<file path="config.mk">
export PLATFORM = asap7
export DESIGN_NAME = hazard_control
export DESIGN_NICKNAME = d
export VERILOG_FILES = /design/src/rtl/hazard_control.sv
export SDC_FILE = /design/constraint.sdc
export NUM_CORES = 1
export LEC_CHECK = 0
export CAP_MARGIN = 20
export CORE_UTILIZATION = 54
export CORNER = WC
export CTS_CLUSTER_SIZE = 16
export DETAILED_ROUTE_END_ITERATION = 16
export DONT_BUFFER_PORTS = 1
export GPL_TIMING_DRIVEN = 0
export PLACE_DENSITY = 0.77
export SYNTH_ARGS = -nofsm -noshare
export SYNTH_HDL_FRONTEND = slang
export SYNTH_SLANG_ARGS = --single-unit
</file>
<file path="constraint.sdc">
# times in ps, capacitances in fF
create_clock -name clk -period 395 [get_ports clk]
set_input_delay 59.25 -clock clk [delete_from_list [all_inputs] [get_ports clk]]
set_output_delay 59.25 -clock clk [all_outputs]
set_load 2 [all_outputs]
</file>
<file path="src/rtl/hazard_control.sv">
// rtl/hazard_control.sv - pipeline hazard unit: forwarding, load-use stall, branch flush, memory-wait FSM
// Optional feature macro: HAZARD_PERF_CNT_EN (adds StallCycles / FlushCount performance counters)
module hazard_control (
    input  logic       clk,
    input  logic       rst,
    input  logic [4:0] Rs1D,
    input  logic [4:0] Rs2D,
    input  logic [4:0] Rs1E,
    input  logic [4:0] Rs2E,
    input  logic [4:0] RdE,
    input  logic [1:0] ResultSrcE,
    input  logic       PCSrcE,
    input  logic [4:0] RdM,
    input  logic [4:0] RdW,
    input  logic       RegWriteM,
    input  logic       RegWriteW,
    input  logic       MemReqM,
    input  logic       MemReadyM,
    output logic       StallF,
    output logic       StallD,
    output logic       StallE,
    output logic       StallM,
    output logic       FlushD,
    output logic       FlushE,
    output logic [1:0] ForwardAE,
    output logic [1:0] ForwardBE,
    output logic       MemTimeout
`ifdef HAZARD_PERF_CNT_EN
    ,
    output logic [31:0] StallCycles,
    output logic [31:0] FlushCount
`endif
);

    localparam logic [1:0] S_RUN   = 2'd0;
    localparam logic [1:0] S_WAIT  = 2'd1;
    localparam logic [1:0] S_ERROR = 2'd2;

    logic [1:0] r_state;
    logic [1:0] w_next_state;
    logic [7:0] r_wait_cnt;
    logic       w_mem_wait;
    logic       w_load_use;
    logic       w_hold;

    assign w_mem_wait = MemReqM & ~MemReadyM;

    assign w_load_use = (ResultSrcE == 2'b01) && (RdE != 5'd0) &&
                        ((RdE == Rs1D) || (RdE == Rs2D));

    // Whole pipeline freezes while memory is outstanding, while waiting, or after a timeout.
    // The completion cycle of WAIT (MemReadyM high) is deliberately not a hold cycle.
    assign w_hold = w_mem_wait ||
                    (r_state == S_ERROR) ||
                    ((r_state == S_WAIT) && !MemReadyM);

    // Forwarding: Memory stage has priority over Writeback; x0 is never forwarded
    always_comb begin
        ForwardAE = 2'b00;
        ForwardBE = 2'b00;
        if (RegWriteM && (RdM != 5'd0) && (RdM == Rs1E))
            ForwardAE = 2'b10;
        else if (RegWriteW && (RdW != 5'd0) && (RdW == Rs1E))
            ForwardAE = 2'b01;
        if (RegWriteM && (RdM != 5'd0) && (RdM == Rs2E))
            ForwardBE = 2'b10;
        else if (RegWriteW && (RdW != 5'd0) && (RdW == Rs2E))
            ForwardBE = 2'b01;
    end

    // Stall/flush decode; a held pipeline suppresses flushes so a pending branch is re-presented later
    always_comb begin
        StallF = 1'b0;
        StallD = 1'b0;
        StallE = 1'b0;
        StallM = 1'b0;
        FlushD = 1'b0;
        FlushE = 1'b0;
        if (w_hold) begin
            StallF = 1'b1;
            StallD = 1'b1;
            StallE = 1'b1;
            StallM = 1'b1;
        end else begin
            StallF = w_load_use;
            StallD = w_load_use;
            FlushD = PCSrcE;
            FlushE = w_load_use | PCSrcE;
        end
    end

    // Next-state logic for the memory-wait tracker
    always_comb begin
        w_next_state = r_state;
        case (r_state)
            S_RUN: begin
                if (w_mem_wait)
                    w_next_state = S_WAIT;
            end
            S_WAIT: begin
                if (MemReadyM)
                    w_next_state = S_RUN;
                else if (r_wait_cnt == 8'hFF)
                    w_next_state = S_ERROR;
            end
            S_ERROR: w_next_state = S_ERROR;
            default: w_next_state = S_RUN;
        endcase
    end

    // State register; ERROR is left only through rst
    always_ff @(posedge clk or posedge rst) begin
        if (rst)
            r_state <= S_RUN;
        else
            r_state <= w_next_state;
    end

    // Wait counter: cleared in RUN, counts WAIT cycles, saturates at 255 where ERROR takes over
    always_ff @(posedge clk or posedge rst) begin
        if (rst)
            r_wait_cnt <= 8'd0;
        else if (r_state == S_RUN)
            r_wait_cnt <= 8'd0;
        else if ((r_state == S_WAIT) && (r_wait_cnt != 8'hFF))
            r_wait_cnt <= r_wait_cnt + 8'd1;
    end

    assign MemTimeout = (r_state == S_ERROR);

`ifdef HAZARD_PERF_CNT_EN
    logic [31:0] r_stall_cycles;
    logic [31:0] r_flush_count;

    // Performance counters: stalled-fetch cycles and branch-caused Execute flushes, wrapping
    always_ff @(posedge clk or posedge rst) begin
        if (rst) begin
            r_stall_cycles <= 32'd0;
            r_flush_count  <= 32'd0;
        end else begin
            if (StallF)
                r_stall_cycles <= r_stall_cycles + 32'd1;
            if (FlushE && PCSrcE)
                r_flush_count <= r_flush_count + 32'd1;
        end
    end

    assign StallCycles = r_stall_cycles;
    assign FlushCount  = r_flush_count;
`endif

endmodule

</file>
==> impl_metrics.py, run 1 <==
metrics = {
    "cts": {
        "clk_pin_slew_ps": 27,
        "htree_levels": 1,
        "numClockSinks": 10,
        "clockBufferDepth": 2,
        "cts_tree": "built",
        "clock-root-buffer": "BUFx2",
        "cts_buffers": 3,
        "clock_latency_ps": 57,
    },
    "global_route": {
        "grt_max_degree": 11,
        "track_usage": 0.0737,
        "grt_pass1_vias": 1298,
        "grt_pass1_wl_um": 534,
        "grt-ovfl-total": 0,
    },
    "timing": {
        "setup_ws_ps": -16.7,
        "finalMaxSlewViolations": 0,
        "tightest_slew_ps": 127,
        "fin_crit_sh": 1.04,
        "hold_viol": 0,
        "setup_violations": 1,
        "skew_ps": 3.60,
        "rsz0062_at_grt": "true",
        "post-route-min-period_ps": 412,
        "max_freq_mhz": 2430,
        "slew_headroom": 0.602,
    },
    "drt": {
        "dr.pass1.iters": 2,
        "drt-vias-per-instance": 6.53,
        "dr_wl_m4_um": 50,
        "route.m3.wl_um": 151,
        "wl_m2_um": 86,
        "avgRoutedWirePerCell_um": 1.81,
        "first_iter_violations": 12,
        "routed_wl_um": 325,
        "ant_nets": 0,
        "vias": 1176,
        "drc": 0,
    },
    "setup_path": {
        "cp-end-kind": "output pin",
        "critPathKind": "reg -> out",
        "crit_fanout": 4,
        "cp_data_required_time_ps": 336,
        "worst_ep_arrival_time_ps": 352,
        "critPathLaunchType": "flip-flop",
    },
    "yosys": {
        "syn_area_um2": 15.9,
        "yosysTopAreaCellShare": 0.303,
        "yosysUniqueCellTypes": 23,
        "synth_flop_cell": "DFFASRHQNx1",
        "avgSynthCellArea_um2": 0.131,
        "yosysTopAreaCell": "XNOR2x2",
        "synth_area_leaders": "XNOR2x2 30%, DFFASRHQNx1 24%, OA21x2 4.5%",
        "ys_ff_latch": 10,
        "ys_async_sr_fraction": 1.00,
        "synth.most_common_cell": "XNOR2x2",
        "syn_inst": 121,
        "yosys-top-cells-count": "30 x XNOR2x2, 15 x INVx1, 10 x DFFASRHQNx1",
        "yosysWarnings": 1,
        "ys_seq_area_frac": 0.239,
    },
    "die": {
        "rows": 19,
        "die_area_um2": 55.1,
        "core_area_um2": 27.4,
        "io_pins": 55,
        "initial_utilization": 0.579,
        "die_x_um": 7.42,
        "die_y_um": 7.42,
    },
    "layout": {
        "multi_input_area_um2": 11.1,
        "num_antenna_cells": 0,
        "layout-drive-gt1-share": 0.437,
        "nNetsFinal": 188,
        "syn_to_final_growth_pct": 16.8,
        "nFillCells": 153,
        "seq_area_um2": 3.79,
        "utilization": 0.676,
    },
    "power_and_ir_drop": {
        "power.leakage_nw": 211,
        "total_power_uw": 40.6,
        "p_per_area_nw_per_um2": 2190,
        "ir_drop_v": 0.00153,
    },
    "min_path": {
        "holdCritPathClass": "in -> async",
    },
    "status": {
        "violations": "negative setup slack",
        "run_status": "finished with violations",
    },
    "run": {
        "drv_cap": 0,
    },
    "placement": {
        "portBuffers": 0,
        "hpwl_um": 276,
        "gp_congestion": 0.550,
    },
}
[final cells by class]
cell class / count / share of cell area
timing repair buffer: 9 / 0.0354
sequential: 10 / 0.204
multi-input combinational: 91 / 0.597
tap: 38 / 0.0597
buffer: 4 / 0.0275
clock buffer: 3 / 0.0118
inverter: 15 / 0.0401
tie: 10 / 0.0236
[per-stage QoR]
stage	setup TNS (ps)	setup slack (ps)	cell area (µm²)	instances	hold WS, ps
floorplan	0	6.64	16.3	130	63.9
global placement	-18.8	-10.6	17.4	168	70.9
detailed placement	-30.7	-17.6	17.4	168	71.6
CTS	-15.8	-15.8	18.5	179	3.15
global route	-24.9	-24.9	18.5	180	5.42
finish	-16.7	-16.7	18.5	180	2.08
[critical path, cell delays in order (launching register included)]
cell and delay (ps):
DFFASRHQNx1 95, BUFx6f 38, AO21x1 35, AOI21x1 25
INVx2 23, OR2x2 48, BUFx6f 31
[report_power, final]
part | total (mW) | internal [mW] | switching [mW]
clock | 0.0132 | 0.00607 | 0.00718
combinational | 0.0140 | 0.0101 | 0.00372
sequential | 0.0134 | 0.0133 | 0
[cells in the final DEF, fill, tap and decap left out, types with 2 or more instances in the layout]
cell / n
AND3x1: 6
AND4x1: 5
AND5x1: 4
AO21x1: 2
AOI21x1: 2
BUFx2: 13
BUFx6f: 3
DFFASRHQNx1: 10
INVx1: 12
INVx2: 2
NAND2x1: 3
NOR2x1: 5
OA211x2: 2
OA21x2: 7
OAI21x1: 4
OR3x1: 8
OR4x1: 5
OR5x1: 3
TIEHIx1: 10
XNOR2x2: 30
[sequential cells by signal, summed over array words and instances, names as in the netlist]
register and count:
r_state 2, r_wait_cnt 8
[logic make-up after synthesis]
group	Yosys count	share of synthesized area
simple gates	42	0.253
xor+xnor	30	0.303
compound gates	19	0.138
buf+inv	19	0.0643
flops	10	0.239
other cells	1	0.00275
[metal layers]
| metal | part of all wire | global-route usage |
|---|---|---|
| M2 | 0.26 | 0.111 |
| M6 | 0 | 0 |
| M3 | 0.46 | 0.154 |
| M5 | 0.11 | 0.0532 |
| M4 | 0.15 | 0.0442 |
| M7 | 0 | 0 |
[final timing paths]
kind | from | to | slack, ps | cells after the start
min | rst | r_wait_cnt[2] | 2 | 1
max reg2reg | r_wait_cnt[2] | r_state[1] | 10 | 4
min in group clk | MemReadyM | r_state[1] | 11 | 2
max | r_state[1] | StallF | -17 | 6
min reg2reg | r_wait_cnt[2] | r_wait_cnt[2] | 90 | 1
max in group asynchronous | rst | r_wait_cnt[4] | 362 | 1
[repair_timing]
action / CTS / global route
gates cloned: 0 / 0
hold buffers: 0 / 0
endpoints found under the hold margin: 0 / 0
pin swaps: 3 / 2
setup endpoints to repair: 6 / 2
resized for setup: 10 / 0
setup buffers: 8 / 1
No activity file was read; power rests on OpenSTA's default activity.
==> run 2, diff against run 1 <==
--- a/config.mk
+++ b/config.mk
@@ -6,13 +6,13 @@
 export NUM_CORES = 1
 export LEC_CHECK = 0
 export CAP_MARGIN = 20
-export CORE_UTILIZATION = 54
+export CORE_UTILIZATION = 30
 export CORNER = WC
 export CTS_CLUSTER_SIZE = 16
 export DETAILED_ROUTE_END_ITERATION = 16
 export DONT_BUFFER_PORTS = 1
 export GPL_TIMING_DRIVEN = 0
-export PLACE_DENSITY = 0.77
+export PLACE_DENSITY = 0.51
 export SYNTH_ARGS = -nofsm -noshare
 export SYNTH_HDL_FRONTEND = slang
 export SYNTH_SLANG_ARGS = --single-unit
==> run 2 against run 1 <==
The flow still finishes with violations (negative setup slack). Non-clock buffer count grew 2. Via count increased by 0.94%. Final cell count is 9.4% higher. First-iteration DRC count fell by 33%. Sequential share of layout area down 0.80 points. Worst hold slack improved by 3.6 ps. Sequential power barely moved. Combinational power is essentially flat. Die area rose by 56%. Flip-flop and latch count stayed put. Global-route usage fell by 2.7 points. Clock skew grew 2.0 ps. Critical endpoint unchanged.
==> impl_metrics.py, run 2 (same netlist as run 1, synthesis figures left out) <==
metrics = {
    "status": {
        "run_status": "finished with violations",
        "violations": "negative setup slack",
    },
    "timing": {
        "post-route-min-period_ps": 420,
        "skew_ps": 5.59,
        "holdWs_ps": 5.68,
        "tns_ps": -54.3,
        "tightest_slew_ps": 133,
        "setup_ws_ps": -24.7,
        "hold_viol": 0,
        "rsz0062_at_grt": "true",
        "max_freq_mhz": 2380,
        "fin_crit_sh": 1.06,
        "slew_headroom": 0.585,
        "setup_violations": 3,
        "finalMaxSlewViolations": 0,
    },
    "cts": {
        "numClockSinks": 10,
        "cts_buffers": 3,
        "clock_latency_ps": 59,
        "cts_tree": "built",
        "clockBufferDepth": 2,
        "clk_pin_slew_ps": 34,
        "htree_levels": 1,
        "clock-root-buffer": "BUFx2",
    },
    "drt": {
        "vias": 1187,
        "drc": 0,
        "ant_nets": 0,
        "route.m3.wl_um": 143,
        "wl_m2_um": 102,
        "routed_wl_um": 329,
        "avgRoutedWirePerCell_um": 1.67,
        "drt-vias-per-instance": 6.03,
        "dr.pass1.iters": 2,
        "first_iter_violations": 8,
        "dr_wl_m4_um": 40,
    },
    "run": {
        "drv_cap": 0,
    },
    "die": {
        "initial_utilization": 0.313,
        "io_pins": 55,
        "rows": 26,
        "die_y_um": 9.27,
        "core_area_um2": 50.8,
        "die_x_um": 9.27,
        "die_area_um2": 86.0,
    },
    "layout": {
        "layout_common_cells": "30 x XNOR2x2, 13 x BUFx2, 12 x INVx1, 10 x DFFASRHQNx1, 10 x TIEHIx1",
        "syn_to_final_growth_pct": 21.6,
        "largest_reg_flops": 8,
        "largestRegisters": "r_wait_cnt x8, r_state x2",
        "final_common_cell": "XNOR2x2",
        "num_antenna_cells": 0,
        "top_register": "r_wait_cnt",
        "layout-drive-gt1-share": 0.448,
        "nNetsFinal": 190,
        "nFillCells": 254,
    },
    "placement": {
        "portBuffers": 0,
        "hpwl_um": 281,
        "gp_congestion": 0.568,
    },
    "global_route": {
        "grt_pass1_vias": 1186,
        "grt_pass1_wl_um": 524,
        "grt-ovfl-total": 0,
        "grt_max_degree": 11,
        "track_usage": 0.0470,
    },
    "setup_path": {
        "r2r_cells": 4,
        "r2r_end": "r_state[1]",
        "critPathLaunchType": "flip-flop",
        "crit_fanout": 4,
        "cp_data_required_time_ps": 336,
        "worstPathCellList": "BUFx6f, AO21x1, AOI21x1, INVx2, OR2x2, BUFx6f",
        "r2r_start": "r_wait_cnt[2]",
        "critPathSlowestCell": "DFFASRHQNx1",
        "crit_path_start": "r_state[1]",
        "critical_path.max_stage_delay_ps": 98,
        "cp-end-kind": "output pin",
        "worst_ep_arrival_time_ps": 360,
        "crit_top_cell": "BUFx6f",
        "cp-endpoint": "StallF",
        "critPathKind": "reg -> out",
        "rrSetupSlack_ps": 12,
    },
    "power_and_ir_drop": {
        "ir_drop_v": 0.000525,
        "p_per_area_nw_per_um2": 2500,
        "power.leakage_nw": 221,
    },
    "min_path": {
        "holdCritPathClass": "in -> reg",
    },
}
run 2: changes by cell type in the layout (fill, tap and decap cells not counted):
cell and change:
BUFx8 +1, BUFx3 +2
run 2: layout make-up:
class	instances	area [µm²]	area share
Multi-Input combinational cell	91	11.1	0.574
Sequential cell	10	3.79	0.196
Tap cell	52	1.52	0.0785
Timing Repair Buffer	11	0.831	0.0431
Inverter	15	0.744	0.0385
Buffer	4	0.510	0.0264
Tie cell	10	0.437	0.0227
Clock buffer	4	0.394	0.0204
run 2: layer usage:
metal / vias to the layer above / track usage / part of all wire
M5: 0 / 0.0380 / 0.13
M4: 40 / 0.0212 / 0.12
M7: - / 0 / 0
M3: 87 / 0.0861 / 0.43
M2: 602 / 0.0873 / 0.31
M1: 458 / - / -
M6: 0 / 0 / 0
run 2: timing repair:
| action | 4_1_cts | 5_1_grt |
|---|---|---|
| endpoints found under the hold margin | 6 | 0 |
| pin swaps | 3 | 3 |
| gates resized for setup | 10 | 1 |
| setup endpoints to repair | 7 | 5 |
| setup buffers | 7 | 3 |
| cloned | 0 | 0 |
| hold buffers | 1 | 0 |
run 2: worst min path at each step:
stage,from,end,slack [ps],cells after the start
6_report,MemReadyM,r_state[1],6,2
2_1_floorplan,rst,r_state[0],64,1
3_5_place_dp,rst,r_wait_cnt[6],73,1
4_1_cts,MemReadyM,r_state[1],4,2
5_1_grt,MemReadyM,r_state[1],2,2
3_3_place_gp,rst,r_wait_cnt[6],72,1
run 2: worst max-delay path, delay by kind of cell (launching register included):
kind / cells / cell delay, ps
flip-flops: 1 / 98
AND/OR/NAND/NOR: 1 / 48
AO/OA/AOI/OAI: 2 / 60
buffers and inverters: 3 / 93
run 2: report_power, final:
part | leakage, nW | internal (mW) | switching, mW
Clock | 6.13 | 0.0127 | 0.00836
Combinational | 195 | 0.0102 | 0.00356
Sequential | 19.2 | 0.0133 | 0
Total | 221 | 0.0362 | 0.0119
run 2: per-stage QoR:
stage	instances	setup WS, ps	total power, mW	cell area (µm²)	utilization
after floorplan	130	6.64	0.0270	16.3	-
after global placement	182	-13.3	0.0273	17.8	0.350
after detailed placement	182	-17.6	0.0275	17.8	0.350
after CTS	194	-29.4	0.0489	19.1	0.375
after global routing	197	-38.7	0.0503	19.3	0.380
final	197	-24.7	0.0483	19.3	0.380
==> run 3, diff against run 2 <==
--- a/config.mk
+++ b/config.mk
@@ -5,6 +5,7 @@
 export SDC_FILE = /design/constraint.sdc
 export NUM_CORES = 1
 export LEC_CHECK = 0
+export ABC_AREA = 1
 export CAP_MARGIN = 20
 export CORE_UTILIZATION = 30
 export CORNER = WC
@@ -12,7 +13,7 @@
 export DETAILED_ROUTE_END_ITERATION = 16
 export DONT_BUFFER_PORTS = 1
 export GPL_TIMING_DRIVEN = 0
-export PLACE_DENSITY = 0.51
+export PLACE_DENSITY = 0.49
 export SYNTH_ARGS = -nofsm -noshare
 export SYNTH_HDL_FRONTEND = slang
 export SYNTH_SLANG_ARGS = --single-unit
==> constraint.sdc (replaced) <==
# times in ps, capacitances in fF
create_clock -name clk -period 530 [get_ports clk]
set_input_delay 79.5 -clock clk [delete_from_list [all_inputs] [get_ports clk]]
set_output_delay 79.5 -clock clk [all_outputs]
set_load 2 [all_outputs]
==> run 3 against run 2 <==
The flow now finishes without violations. Sequential share of layout area decreased by 1.1 points. First-iteration DRC count did not move. Clock skew decreased by 2.1 ps. Via count fell by 6.0%. Global-route usage fell by 0.52 points. Combinational power rose by 120%. Final cell count grew 5.6%. Register-to-register slack improved by 140 ps. Largest cell class unchanged. Largest power group is now combinational logic. Highest routed layer unchanged.
==> impl_metrics.py, run 3 <==
metrics = {
    "setup_path": {
        "crit_path_start": "r_state[1]",
        "r2r_cells": 7,
        "critPathKind": "reg -> out",
        "cp-endpoint": "StallF",
        "critical_path.max_stage_delay_ps": 101,
        "crit_fanout": 4,
        "critPathLaunchType": "flip-flop",
        "r2r_start": "r_wait_cnt[1]",
        "cp_data_required_time_ps": 451,
        "rrSetupSlack_ps": 155,
        "crit_top_cell": "INVx1",
        "worstPathCellList": "INVx1, OR3x1, INVx1, NOR2x1, OA21x2, NAND2x1, BUFx2",
        "r2r_end": "r_wait_cnt[6]",
        "worst_ep_arrival_time_ps": 408,
        "critPathSlowestCell": "DFFASRHQNx1",
        "cp-end-kind": "output pin",
    },
    "drt": {
        "drc": 0,
        "ant_nets": 0,
        "avgRoutedWirePerCell_um": 1.55,
        "first_iter_violations": 8,
        "dr_wl_m4_um": 47,
        "routed_wl_um": 323,
        "route.m3.wl_um": 123,
        "drt-vias-per-instance": 5.37,
        "vias": 1116,
        "wl_m2_um": 124,
        "dr.pass1.iters": 3,
    },
    "cts": {
        "clock_latency_ps": 57,
        "htree_levels": 1,
        "clock-root-buffer": "BUFx2",
        "numClockSinks": 10,
        "cts_buffers": 3,
        "cts_resized": 0,
        "hold_buffers": 0,
        "clockBufferDepth": 2,
        "cts_setup_buffers": 0,
        "clk_pin_slew_ps": 28,
        "cts_tree": "built",
    },
    "die": {
        "die_area_um2": 95.2,
        "die_y_um": 9.76,
        "rows": 28,
        "io_pins": 55,
        "core_area_um2": 58.4,
        "die_x_um": 9.76,
        "initial_utilization": 0.309,
    },
    "yosys": {
        "yosysTopAreaCell": "DFFASRHQNx1",
        "yosys-top-cells-count": "17 x XNOR2x2, 17 x XOR2x2, 16 x NOR2x1",
        "yosysUniqueCellTypes": 27,
        "yosysTopAreaCellShare": 0.210,
        "avgSynthCellArea_um2": 0.131,
        "syn_area_um2": 18.1,
        "synth_flop_cell": "DFFASRHQNx1",
        "ys_async_sr_fraction": 1.00,
        "yosysWarnings": 1,
        "syn_inst": 138,
        "synth_area_leaders": "DFFASRHQNx1 21%, XNOR2x2 15%, XOR2x2 15%",
        "ys_seq_area_frac": 0.210,
        "ys_ff_latch": 10,
    },
    "timing": {
        "slew_headroom": 0.588,
        "setup_violations": 0,
        "fin_crit_sh": 0.920,
        "post-route-min-period_ps": 488,
        "tns_ps": 0,
        "rsz0062_at_grt": "false",
        "tightest_slew_ps": 132,
        "setup_ws_ps": 42.5,
        "max_freq_mhz": 2050,
        "holdWs_ps": 23.5,
        "finalMaxSlewViolations": 0,
        "skew_ps": 3.48,
        "hold_viol": 0,
    },
    "layout": {
        "num_antenna_cells": 0,
        "nFillCells": 308,
        "layout-drive-gt1-share": 0.375,
        "largest_reg_flops": 8,
        "syn_to_final_growth_pct": 13.2,
        "seq_area_um2": 3.79,
        "utilization": 0.350,
        "top_register": "r_wait_cnt",
        "nNetsFinal": 198,
        "layout_common_cells": "17 x XNOR2x2, 17 x XOR2x2, 16 x NOR2x1, 15 x INVx1",
        "multi_input_area_um2": 13.2,
        "largestRegisters": "r_wait_cnt x8, r_state x2",
    },
    "placement": {
        "preCtsSetupSlack_ps": 71.2,
        "portBuffers": 0,
        "hpwl_um": 294,
        "gp_congestion": 0.520,
    },
    "global_route": {
        "grt-ovfl-total": 0,
        "grt_max_degree": 11,
        "track_usage": 0.0418,
        "grt_pass1_wl_um": 520,
        "grt_pass1_vias": 1159,
    },
    "power_and_ir_drop": {
        "total_power_uw": 57.3,
        "power.leakage_nw": 188,
        "ir_drop_v": 0.000679,
        "p_per_area_nw_per_um2": 2810,
    },
    "min_path": {
        "holdCritPathClass": "in -> async",
    },
    "status": {
        "run_status": "complete, no violations",
    },
    "run": {
        "drv_cap": 0,
    },
}
[run 3: cell count changes after synthesis, sizes merged, moves of 4 or more]
| cell | delta |
|---|---|
| AND5 | -4 |
| OA21 | -4 |
| OR4 | -4 |
| NOR2 | +13 |
| NAND2 | +8 |
| XOR2 | +17 |
| AOI21 | +5 |
| XNOR2 | -13 |
[run 3: cells by family (layout without fill, tap and decap cells)]
group           count (synthesis)  after routing  share of synthesized area
simple gates                   52             52                      0.295
buf+inv                        20             25                     0.0565
xor+xnor                       34             34                      0.302
compound gates                 21             21                      0.134
flops                          10             10                      0.210
other cells                     1             10                    0.00242
[run 3: final cells by class]
| class | instances | area share |
|---|---|---|
| clock buffers | 3 | 0.0107 |
| plain buffers | 4 | 0.0143 |
| well taps | 56 | 0.0799 |
| multi-input cells | 107 | 0.646 |
| repair buffers | 2 | 0.00713 |
| tie cells | 10 | 0.0214 |
| inverters | 16 | 0.0357 |
| flip-flops and latches | 10 | 0.185 |
[run 3: through the flow]
stage | cell area, µm² | cells
2_1_floorplan | 18.4 | 147
6_report | 20.4 | 208
5_1_grt | 20.4 | 208
4_1_cts | 20.3 | 206
3_3_place_gp | 20.1 | 203
3_5_place_dp | 20.1 | 203
[run 3: power by group]
part / leakage, nW / internal (mW) / total, mW / switching [mW]
clock: 2.83 / 0.00453 / 0.0101 / 0.00553
combinational: 166 / 0.0154 / 0.0305 / 0.0149
sequential: 19.1 / 0.0141 / 0.0168 / 0.00263
[run 3: how the worst min path moves through the flow]
stage / start / endpoint / cells after the start
CTS: rst / r_wait_cnt[1] / 1
global route: rst / r_wait_cnt[1] / 1
global placement: rst / r_wait_cnt[1] / 1
floorplan: rst / r_state[0] / 1
detailed placement: rst / r_wait_cnt[1] / 1
finish: rst / r_wait_cnt[1] / 1
[run 3: metal layers]
layer	GRT usage	vias up	share of wire
M1	-	453	-
M2	0.0913	567	0.38
M3	0.0670	75	0.38
M4	0.0270	21	0.15
M5	0.0224	0	0.084
M6	0	0	0
M7	0	-	0
[run 3: critical path: cells and delay by family (launching register included)]
kind	cells	cell delay, ps
flip-flops	1	101
AO/OA/AOI/OAI	1	40
AND/OR/NAND/NOR	3	110
buffers and inverters	3	98
